## src/rtl/mips_pkg.sv

```systemverilog
// Shared definitions for the P5 MIPS front end: reset/memory defaults,
// the canonical nop encoding and the IF/ID pipeline bundle.
package mips_pkg;

  localparam logic [31:0] RESET_PC_DEF  = 32'h0000_3000;
  localparam logic [31:0] IMEM_BASE_DEF = 32'h0000_3000;
  localparam int unsigned IMEM_WORDS_DEF = 4096;

  // sll $0, $0, 0
  localparam logic [31:0] NOP_INSTR = 32'h0000_0000;

  typedef struct packed {
    logic [31:0] instr;
    logic [31:0] pc;
    logic [31:0] pc8;
    logic        valid;
    logic        exc;
  } ifid_t;

endpackage

```

## src/rtl/fetch_pc_gen.sv

```systemverilog
// Program counter register with next-PC priority: reset > stall > redirect > pc+4.
module fetch_pc_gen
  import mips_pkg::*;
#(
  parameter logic [31:0] RESET_PC = RESET_PC_DEF
) (
  input  logic        clk,
  input  logic        reset,
  input  logic        stall,
  input  logic        redirect_valid,
  input  logic [31:0] redirect_pc,
  output logic [31:0] pc_f
);

  logic [31:0] pc_q;

  // PC update; a redirect coinciding with a stall is dropped, the D stage re-asserts it
  always_ff @(posedge clk) begin
    if (reset) begin
      pc_q <= RESET_PC;
    end else if (!stall) begin
      if (redirect_valid) begin
        pc_q <= redirect_pc;
      end else begin
        pc_q <= pc_q + 32'd4;
      end
    end
  end

  assign pc_f = pc_q;

endmodule

```

## src/rtl/fetch_unit.sv

```systemverilog
// Instruction-fetch stage: drives the PC to the instruction ROM and captures
// the returned word into the IF/ID register. Delay slots are never flushed.
// Optional macro FETCH_CHECK_EN: keeps redirect targets unaligned and flags
// misaligned or out-of-range fetches on fetch_exc_d.
module fetch_unit
  import mips_pkg::*;
#(
  parameter logic [31:0] RESET_PC   = RESET_PC_DEF,
  parameter logic [31:0] IMEM_BASE  = IMEM_BASE_DEF,
  parameter int unsigned IMEM_WORDS = IMEM_WORDS_DEF
) (
  input  logic        clk,
  input  logic        reset,
  input  logic        stall,
  input  logic        redirect_valid,
  input  logic [31:0] redirect_pc,
  output logic [31:0] imem_addr,
  input  logic [31:0] imem_instr,
  output logic [31:0] instr_d,
  output logic [31:0] pc_d,
  output logic [31:0] pc8_d,
`ifdef FETCH_CHECK_EN
  output logic        fetch_exc_d,
`endif
  output logic        valid_d
);

  logic [31:0] pc_f;
  logic [31:0] redirect_target;
  logic        fetch_fault;
  ifid_t       ifid_q;
  ifid_t       ifid_next;

`ifdef FETCH_CHECK_EN
  localparam logic [32:0] IMEM_LO = {1'b0, IMEM_BASE};
  localparam logic [32:0] IMEM_HI = {1'b0, IMEM_BASE} + 33'(IMEM_WORDS) * 33'd4;

  assign redirect_target = redirect_pc;

  // Range compare in 33 bits so a window ending at 2^32 does not wrap
  always_comb begin
    fetch_fault = 1'b0;
    if (pc_f[1:0] != 2'b00) fetch_fault = 1'b1;
    if ({1'b0, pc_f} < IMEM_LO) fetch_fault = 1'b1;
    if ({1'b0, pc_f} >= IMEM_HI) fetch_fault = 1'b1;
  end

  assign fetch_exc_d = ifid_q.exc;
`else
  logic [66:0] unused_cfg;

  assign redirect_target = {redirect_pc[31:2], 2'b00};
  assign fetch_fault     = 1'b0;
  assign unused_cfg      = {redirect_pc[1:0], ifid_q.exc, IMEM_BASE, 32'(IMEM_WORDS)};
`endif

  fetch_pc_gen #(
    .RESET_PC (RESET_PC)
  ) u_pc_gen (
    .clk            (clk),
    .reset          (reset),
    .stall          (stall),
    .redirect_valid (redirect_valid),
    .redirect_pc    (redirect_target),
    .pc_f           (pc_f)
  );

  assign imem_addr = pc_f;

  // Next IF/ID contents; a faulting fetch is replaced by a nop
  always_comb begin
    ifid_next       = '0;
    ifid_next.instr = fetch_fault ? NOP_INSTR : imem_instr;
    ifid_next.pc    = pc_f;
    ifid_next.pc8   = pc_f + 32'd8;
    ifid_next.valid = 1'b1;
    ifid_next.exc   = fetch_fault;
  end

  // IF/ID register: cleared on reset, frozen under stall
  always_ff @(posedge clk) begin
    if (reset) begin
      ifid_q       <= '0;
      ifid_q.instr <= NOP_INSTR;
    end else if (!stall) begin
      ifid_q <= ifid_next;
    end
  end

  assign instr_d = ifid_q.instr;
  assign pc_d    = ifid_q.pc;
  assign pc8_d   = ifid_q.pc8;
  assign valid_d = ifid_q.valid;

endmodule
```

## config.mk

```make
export PLATFORM = asap7
export DESIGN_NAME = fetch_unit
export DESIGN_NICKNAME = d
export VERILOG_FILES = /design/src/rtl/mips_pkg.sv /design/src/rtl/fetch_pc_gen.sv /design/src/rtl/fetch_unit.sv
export SDC_FILE = /design/constraint.sdc
export NUM_CORES = 1
export LEC_CHECK = 0
export ABC_AREA = 1
export ABC_CLOCK_PERIOD_IN_PS = 300
export BUFFER_PORTS_ARGS = -buffer_cell BUFx2_ASAP7_75t_R
export CAP_MARGIN = 15
export CORE_AREA = 1 1 14.3 15.8
export CORNER = TC
export DETAILED_ROUTE_END_ITERATION = 6
export DIE_AREA = 0 0 15.3 16.8
export PLACE_DENSITY = 0.81
export RECOVER_POWER = 100
export SKIP_LAST_GASP = 1
export SLEW_MARGIN = 20
export SYNTH_ARGS = -nofsm -noshare
export SYNTH_HDL_FRONTEND = slang
export SYNTH_SLANG_ARGS = --single-unit
export TNS_END_PERCENT = 30
```

## constraint.sdc

```tcl
# times in ps, capacitances in fF
create_clock -name clk -period 300 [get_ports clk]
set_input_delay 30 -clock clk [delete_from_list [all_inputs] [get_ports clk]]
set_output_delay 30 -clock clk [all_outputs]
set_load 1 [all_outputs]
```

==> Yosys cells after proc, flatten, opt, wreduce, memory -nomap -nowiden <==
Index checks and enable logic that the tools add are counted.
{ "totals": {"word_cells": 8, "regBits": 129, "output_inout_bits": 129, "inputBits": 68} }
{ "classes": {"n_addsub": 2, "n_mux": 1} }
{ "ops": {"columns": ["cell", "count"], "rows": [
  ["$add A32 B3 Y32 const B", 1],
  ["$add A32 B4 Y32 const B", 1],
  ["$mux W32", 1]
]} }

==> Longest topological paths before layout <==
Gate-level depths: netlist of the first run.
{ "depth": {"ltp_word": 2, "ltp_mapped": 9, "ltp_nobuf": 8} }

==> Modules after synthesis <==
Synthesis of the first run repeated with hierarchy kept, for this count alone.
{ "unflattened": {"hier_cells": 910, "area_unflattened_um2": 107.571} }
{ "by_module_without_submodules": {"columns": ["module", "n_inst", "area_each_um2", "seq_area_each_um2", "cells_per_inst"], "rows": [
  ["fetch_unit", 1, 70.961, 27.410, 590],
  ["fetch_pc_gen", 1, 36.610, 9.331, 320]
]} }

==> Worst setup path before layout of the first run <==
OpenSTA, ideal clock, no wires.
{ "synth_path": {"path_type": "register -> register", "from": "reg u_pc_gen.pc_q[3], in the netlist u_pc_gen.pc_f[3]", "to": "reg ifid_q (netlist bit pc8_d[12])", "period_less_slack_ps": 261.6, "stages_incl_launch_ff": 7, "setup_slack_ps": 38.4, "setup_ps": 18.0, "required_ps": 282.0, "path_buffers": 0, "t_arrival_ps": 243.6, "cell_sequence": "DFFHQNx1 > NOR2x2 > NAND2x2 > NOR2x1 > AND2x2 > XOR2x2 > OA21x2"} }
{ "synth_via": {"elab_chain_len": 1} }
{ "synth_lines": {"columns": ["item", "line_no", "text"], "rows": [
  ["start, declared", "fetch_pc_gen.sv:15", "logic [31:0] pc_q;"],
  ["start signal, assigned", "fetch_pc_gen.sv:23", "pc_q <= redirect_pc;"],
  ["start signal, assigned", "fetch_pc_gen.sv:25", "pc_q <= pc_q + 32'd4;"],
  ["$add A32 B4 Y32", "fetch_unit.sv:75", "ifid_next.pc8 = pc_f + 32'd8;"],
  ["end signal, assigned", "fetch_unit.sv:86", "ifid_q <= ifid_next;"],
  ["end, declared", "fetch_unit.sv:31", "ifid_t ifid_q;"]
]} }
Every way passes these cells.
A chain may end at the register's enable or synchronous reset.

==> Worst setup path after layout of the first run <==
{ "layout_path": {"from": "reg u_pc_gen.pc_q[4], in the netlist u_pc_gen.pc_f[4]", "to": "reg ifid_q (netlist bit pc8_d[12])"} }
Same word-level chain as after synthesis.

==> results.sh, run 1 <==
export IMPL_final_nets=1207
export IMPL_die_area_um2=257
export IMPL_postCtsSetupRepairBufs=0
export IMPL_hold_viol_final=0
export IMPL_synth_comb_area_leader="compound AO/OA/AOI/OAI gates"
export IMPL_drt_wirelength_per_cell_um=1.92
export IMPL_vias=8081
export IMPL_first_pass_iters=4
export IMPL_cts_tree="done"
export IMPL_fmax_mhz=3490
export IMPL_start_util_pct=53.9
export IMPL_route_detailed_drc=0
export IMPL_via_per_inst=6.41
export IMPL_drtIter0Drc=126
export IMPL_clk_pin_slew_ps=16
export IMPL_port_buffer_count=188
export IMPL_criticalPathCategory="reg2reg"
export IMPL_grt_max_degree=53
export IMPL_hpwl_mm=1.75
export IMPL_synth_compound_area_share_pct=30.0
export IMPL_clock_sinks=122
export IMPL_synth_simple_gate_area_share_pct=18.7
export IMPL_rows=54
export IMPL_slew_headroom_pct=25.8
export IMPL_skew_ps=6.05
export IMPL_rsz0062_at_grt="false"
export IMPL_routed_wl_mm=2.42
export IMPL_hold_slack_ps=3.26
export IMPL_path_max_fanout=5
export IMPL_fin_area_um2=130
export IMPL_fp_dieH_um=16.8
export IMPL_power_share_sequential_pct=39.5
export IMPL_finalMaxSlewViolations=0
export IMPL_synth_seq_area_share_pct=34.2
export IMPL_root_buffer="BUFx4"
export IMPL_synth_fa_ha_area_share_pct=0
export IMPL_utilization_pct=67.4
export IMPL_cp_start_kind="register"
export IMPL_drive_gt1_share_pct=52.1
export IMPL_combPwrFrac_pct=19.0
export IMPL_switchingPower_mw=0.383
export IMPL_grtUsagem4_pct=3.59
export IMPL_grt_pass1_vias=7817
export IMPL_required_ps=369
export IMPL_fin_crit_ps=287
export IMPL_cts_buffers=17
export IMPL_area_growth_pct=25.0
export IMPL_tightest_slew_ps=237
export IMPL_power_density_mw_per_mm2=10500
export IMPL_ir_worst_vdd_v=0.00499
export IMPL_syn_inst=885
export IMPL_ant_nets=0
export IMPL_outcome="finished, final reports clean"
export IMPL_leakagePower_nw=111
export IMPL_boundaryPins=197
export IMPL_nFillCells=1010
export IMPL_cp_end_kind="register"
export IMPL_netlist_area_um2=104
export IMPL_grtUsagem2_pct=24.4
export IMPL_cts_path_max_buffers=2
export IMPL_syn_area_per_cell_um2=0.118
export IMPL_placed_area_um2=116
export IMPL_place_inst=1110
export IMPL_synth_cell_types=28
export IMPL_die_x_um=15.3
export IMPL_grt_pass1_wl_mm=3.76
export IMPL_tns_ps=0
export IMPL_p_int_mw=0.984
export IMPL_clk_insertion_delay_late_ps=84
export IMPL_track_usage_pct=11.5
export IMPL_stdcell_count=1260
export IMPL_antenna_cells=0
export IMPL_synth_xor_area_share_pct=2.94
export IMPL_pwr_share_clk_pct=41.5
export IMPL_grt_overflow_total=0
export IMPL_grt_busiest_layer="M2"
export IMPL_cts_resized=0
export IMPL_core_area_um2=193
export IMPL_gp_congestion=0.591
export IMPL_setup_viol=0
export IMPL_arrival_ps=356
export IMPL_drv_cap=0
export IMPL_hold_path_class="in2reg"
export IMPL_m3_usage_pct=24.1
export IMPL_reg2reg_slack_ps=13
export IMPL_yosysWarnings=1
export IMPL_timing_final_crit_share_pct=95.6
export IMPL_swShare_pct=28.0
export IMPL_ys_ff_latch=122
export IMPL_htreeDepth=4
[worst max-delay path, stage by stage (launching register included)]
cell and delay [ps]:
DFFHQNx1 80, NOR2x2 30, NAND2x1 40, NOR2x1 33, AND2x2 34, XOR2x2 34, OA21x2 21
[power by group through the flow]
stage / Sequential, mW / Clock (mW) / Combinational, mW
after CTS: 0.540 / 0.571 / 0.258
after floorplan: 0.547 / 0 / 0.185
after global routing: 0.541 / 0.587 / 0.273
after global placement: 0.554 / 0 / 0.232
after detailed placement: 0.554 / 0 / 0.234
final: 0.540 / 0.567 / 0.260
[layout make-up]
cell class	instances	area (µm²)	area share (%)
multi-input cells	500	53.7	41.3
flip-flops and latches	122	35.6	27.4
repair buffers	321	23.8	18.3
inverters	171	7.63	5.86
clock buffers	20	4.36	3.35
well taps	108	3.15	2.42
clock inverters	12	1.65	1.27
tie cells	6	0.262	0.202
[layer usage]
| layer | part of all wire [%] | wire (µm) |
|---|---|---|
| M2 | 35 | 856 |
| M3 | 50 | 1210 |
| M4 | 10 | 246 |
| M5 | 4.4 | 106 |
| M6 | 0 | 0 |
| M7 | 0 | 0 |
[cells in the mapped netlist, drive strengths merged]
cell type	count	share of area (%)
OA21	178	17
INV	171	7.3
DFFHQN	122	34
BUF	91	6.8
NAND2	80	7.4
NOR2	71	6.8
AOI21	56	6.3
AO21	24	2.0
OAI21	22	2.5
NAND3	19	2.9
XOR2	19	2.9
AND2	9	0.76
OA211	8	0.90
AND3	6	0.50
AOI221	2	0.39
OAI22	2	0.28
AND4	1	0.098
AO31	1	0.22
NOR3	1	0.15
OR3	1	0.084
TIELO	1	0.042
[registers in the layout (all words and copies together) (netlist names)]
| name | count |
|---|---|
| instr_d | 32 |
| pc_d | 30 |
| u_pc_gen.pc_f | 30 |
| pc8_d | 29 |
| valid_d | 1 |
[cell usage in the layout (no fill, tap or decap), types with 7 or more instances in the layout]
master / instances
AND2x2: 9
AO21x1: 24
INVx2: 7
BUFx10: 16
BUFx2: 313
OA21x2: 178
NOR2x2: 15
OA211x2: 8
AOI21x1: 56
NOR2x1: 56
XOR2x2: 18
NAND2x2: 10
NAND2x1: 70
INVx1: 163
NAND3x1: 19
OAI21x1: 22
DFFHQNx1: 122
[through the flow]
stage	total power, mW	setup WS [ps]
6_report	1.37	13.1
5_1_grt	1.40	3.83
4_1_cts	1.37	23.4
3_5_place_dp	0.788	22.7
3_3_place_gp	0.786	22.1
2_1_floorplan	0.733	38.4
[path summary, 6_finish.rpt]
check	from	end	depth (start not counted)
worst min-delay path	redirect_pc[26]	u_pc_gen.pc_f[26]	5
worst max register to register	u_pc_gen.pc_f[4]	pc8_d[12]	6
worst max-delay path	u_pc_gen.pc_f[4]	pc8_d[12]	6
worst min register to register	pc8_d[11]	pc8_d[11]	1
[cells by family (layout without fill, tap and decap cells)]
group / count (synthesis) / count (layout)
xor gates and xnor gates: 19 / 19
and+or+nand+nor: 188 / 188
buffers and inverters: 262 / 524
AOI/OAI and AO/OA: 293 / 293
other: 1 / 6
DFF: 122 / 122
[timing repair]
item / CTS / global route
endpoints found under the hold margin: 63 / 12
hold buffers: 106 / 12
endpoints found under the setup margin: 0 / 0
(Power assumes the default switching activity.)
==> run 2: changes to the inputs <==
- CORE_AREA: 1 1 14.3 15.8 -> 1 1 14.4 15.9
- DIE_AREA: 0 0 15.3 16.8 -> 0 0 15.4 16.9
- PLACE_DENSITY: 0.81 -> 0.82
- SYNTH_HIERARCHICAL: unset -> 1
- SYNTH_MINIMUM_KEEP_SIZE: unset -> 0
==> results.sh, run 2 <==
export IMPL_ir_worst_vdd_v=0.00478
export IMPL_die_x_um=15.4
export IMPL_synth_cell_types=34
export IMPL_hold_viol_final=0
export IMPL_core_area_um2=194
export IMPL_criticalPathCategory="reg2out"
export IMPL_worstReg2RegEnd="u_pc_gen/pc_f[27]"
export IMPL_drv_cap=0
export IMPL_syn_area_per_cell_um2=0.118
export IMPL_boundaryPins=197
export IMPL_worst_path_most_repeated_cell="BUFx2"
export IMPL_setup_viol=0
export IMPL_worstPathCellList="INVx1, BUFx2, BUFx2"
export IMPL_ys_async_sr_fraction_pct=0
export IMPL_slew_headroom_pct=52.4
export IMPL_ys_top_cells_by_area="DFFHQNx1 (34%), OA21x2 (16%), NAND2x1 (9.3%)"
export IMPL_cts_path_max_buffers=2
export IMPL_die_area_um2=260
export IMPL_skew_ps=5.23
export IMPL_path_max_fanout=5
export IMPL_whs_path_depth=4
export IMPL_drtIter0Drc=178
export IMPL_grt_pass1_vias=8364
export IMPL_cp_start_kind="register"
export IMPL_reg2reg_depth=7
export IMPL_outcome="finished, final reports clean"
export IMPL_drt_wirelength_per_cell_um=1.89
export IMPL_root_buffer="BUFx4"
export IMPL_grt_overflow_total=0
export IMPL_drive_gt1_share_pct=49.2
export IMPL_routed_wl_mm=2.58
export IMPL_reg2reg_from="u_pc_gen/pc_f[2]"
export IMPL_tightest_slew_ps=152
export IMPL_grt_max_degree=43
export IMPL_hold_path_class="in2reg"
export IMPL_track_usage_pct=12.0
export IMPL_gp_congestion=0.549
export IMPL_leakagePower_nw=120
export IMPL_finalMaxSlewViolations=0
export IMPL_start_util_pct=55.3
export IMPL_vias=8888
export IMPL_rows=54
export IMPL_arrival_ps=253
export IMPL_synth_top_area_share_pct=34.2
export IMPL_final_common_cell="BUFx2"
export IMPL_antenna_cells=0
export IMPL_clk_pin_slew_ps=15
export IMPL_area_growth_pct=29.3
export IMPL_yosysTopAreaCell="DFFHQNx1"
export IMPL_cts_buffers=17
export IMPL_netlist_area_um2=108
export IMPL_tns_ps=0
export IMPL_ys_ff_latch=126
export IMPL_setup_worst_path_end="imem_addr[16]"
export IMPL_via_per_inst=6.51
export IMPL_hpwl_mm=1.86
export IMPL_fin_crit_ps=283
export IMPL_port_buffer_count=194
export IMPL_p_total_mw=1.38
export IMPL_syn_inst=910
export IMPL_clk_insertion_delay_late_ps=84
export IMPL_route_detailed_drc=0
export IMPL_final_nets=1312
export IMPL_htreeDepth=4
export IMPL_cp_end_kind="primary output"
export IMPL_wl_m3_mm=1.26
export IMPL_nFillCells=1009
export IMPL_crit_path_start="u_pc_gen/pc_f[16]"
export IMPL_synth_common_cells="OA21x2 (165), INVx1 (164), DFFHQNx1 (126)"
export IMPL_power_density_mw_per_mm2=9950
export IMPL_utilization_pct=71.5
export IMPL_fp_dieH_um=16.9
export IMPL_required_ps=270
export IMPL_timing_final_crit_share_pct=94.3
export IMPL_fmax_mhz=3540
export IMPL_slowest_delay_ps=69
export IMPL_grt_pass1_wl_mm=4.06
export IMPL_clock_sinks=126
export IMPL_m4_length_um=257
export IMPL_highest_layer="M5"
export IMPL_synth_seq_area_share_pct=34.2
export IMPL_first_pass_iters=4
export IMPL_yosysWarnings=33
export IMPL_cp_slowest_cell="DFFHQNx1"
export IMPL_most_common_layout_cells="BUFx2 (340), INVx1 (166), OA21x2 (165)"
export IMPL_cts_resized=0
export IMPL_synth_most_common_cell="OA21x2"
export IMPL_synth_ff_type="DFFHQNx1"
export IMPL_cts_tree="done"
export IMPL_m2_length_um=951
export IMPL_rsz0062_at_grt="false"
export IMPL_reg2reg_slack_ps=17
export IMPL_ant_nets=0
==> run 2: cell types whose count changed after synthesis, sizes merged, moves of 6 or more <==
cell / previous run / this run
XOR2: 19 / 13
NOR2: 71 / 96
NAND2: 80 / 120
BUF: 91 / 48
AOI22: 0 / 12
AOI21: 56 / 42
OAI21: 22 / 33
OR2: 0 / 6
AO21: 24 / 13
AND2: 9 / 15
OA21: 178 / 165
==> run 2: kinds of logic (layout without fill, tap and decap cells) <==
| group | Yosys count | in the layout | synth area share (%) |
|---|---|---|---|
| other cells | 1 | 2 | 0.0407 |
| simple gates | 268 | 268 | 24.3 |
| compound gates | 282 | 282 | 28.6 |
| flops | 126 | 126 | 34.2 |
| xor+xnor | 17 | 17 | 2.56 |
| buf+inv | 216 | 562 | 10.3 |
==> run 2: final cells by class <==
type	instances	area, µm²	share of cell area, %
multi-input cells	567	59.3	42.6
flip-flops and latches	126	36.7	26.4
repair buffers	362	26.9	19.3
inverters	168	7.41	5.32
clock buffers	23	4.51	3.24
well taps	108	3.15	2.26
clock inverters	9	1.04	0.744
tie cells	2	0.0875	0.0629
==> run 2: worst max-delay path: cells and delay by family, from the launching register on <==
family   cells  cell delay (ps)
buf+inv      3               99
flops        1               69
==> run 2: worst min-delay path by stage <==
stage                          from                 to  slack, ps
finish              redirect_pc[13]  u_pc_gen/pc_f[13]          4
global route        redirect_pc[20]  u_pc_gen/pc_f[20]          1
CTS                 redirect_pc[22]  u_pc_gen/pc_f[22]       0.02
detailed placement  redirect_pc[17]  u_pc_gen/pc_f[17]         56
global placement    redirect_pc[30]  u_pc_gen/pc_f[30]         55
floorplan            redirect_pc[8]   u_pc_gen/pc_f[8]         37
==> run 2: what timing repair did <==
item	CTS	global route
setup buffers	0	0
hold endpoints to repair	63	13
hold buffers	117	13
endpoints found under the setup margin	0	0
==> run 2: layer usage <==
metal  GRT usage [%]  vias up
M2              27.0     4627
M6                 0        0
M1                 -     3539
M7                 0        -
M4              3.29      137
M5              3.75        0
M3              24.5      585
==> run 2: power breakdown <==
part	switching (mW)	leakage, nW	internal [mW]
Clock	0.221	7.69	0.324
Sequential	0.0146	28.5	0.535
Combinational	0.144	83.7	0.145
==> run 2: stage by stage <==
| step | setup WS [ps] | cell area [µm²] | std cells | hold WS (ps) |
|---|---|---|---|---|
| floorplan | 18.0 | 108 | 911 | 36.7 |
| global placement | 29.4 | 125 | 1203 | 55.3 |
| detailed placement | 25.8 | 125 | 1203 | 56.0 |
| CTS | 22.5 | 139 | 1352 | 0.0186 |
| global route | 7.94 | 139 | 1365 | 1.00 |
| finish | 17.2 | 139 | 1365 | 3.59 |
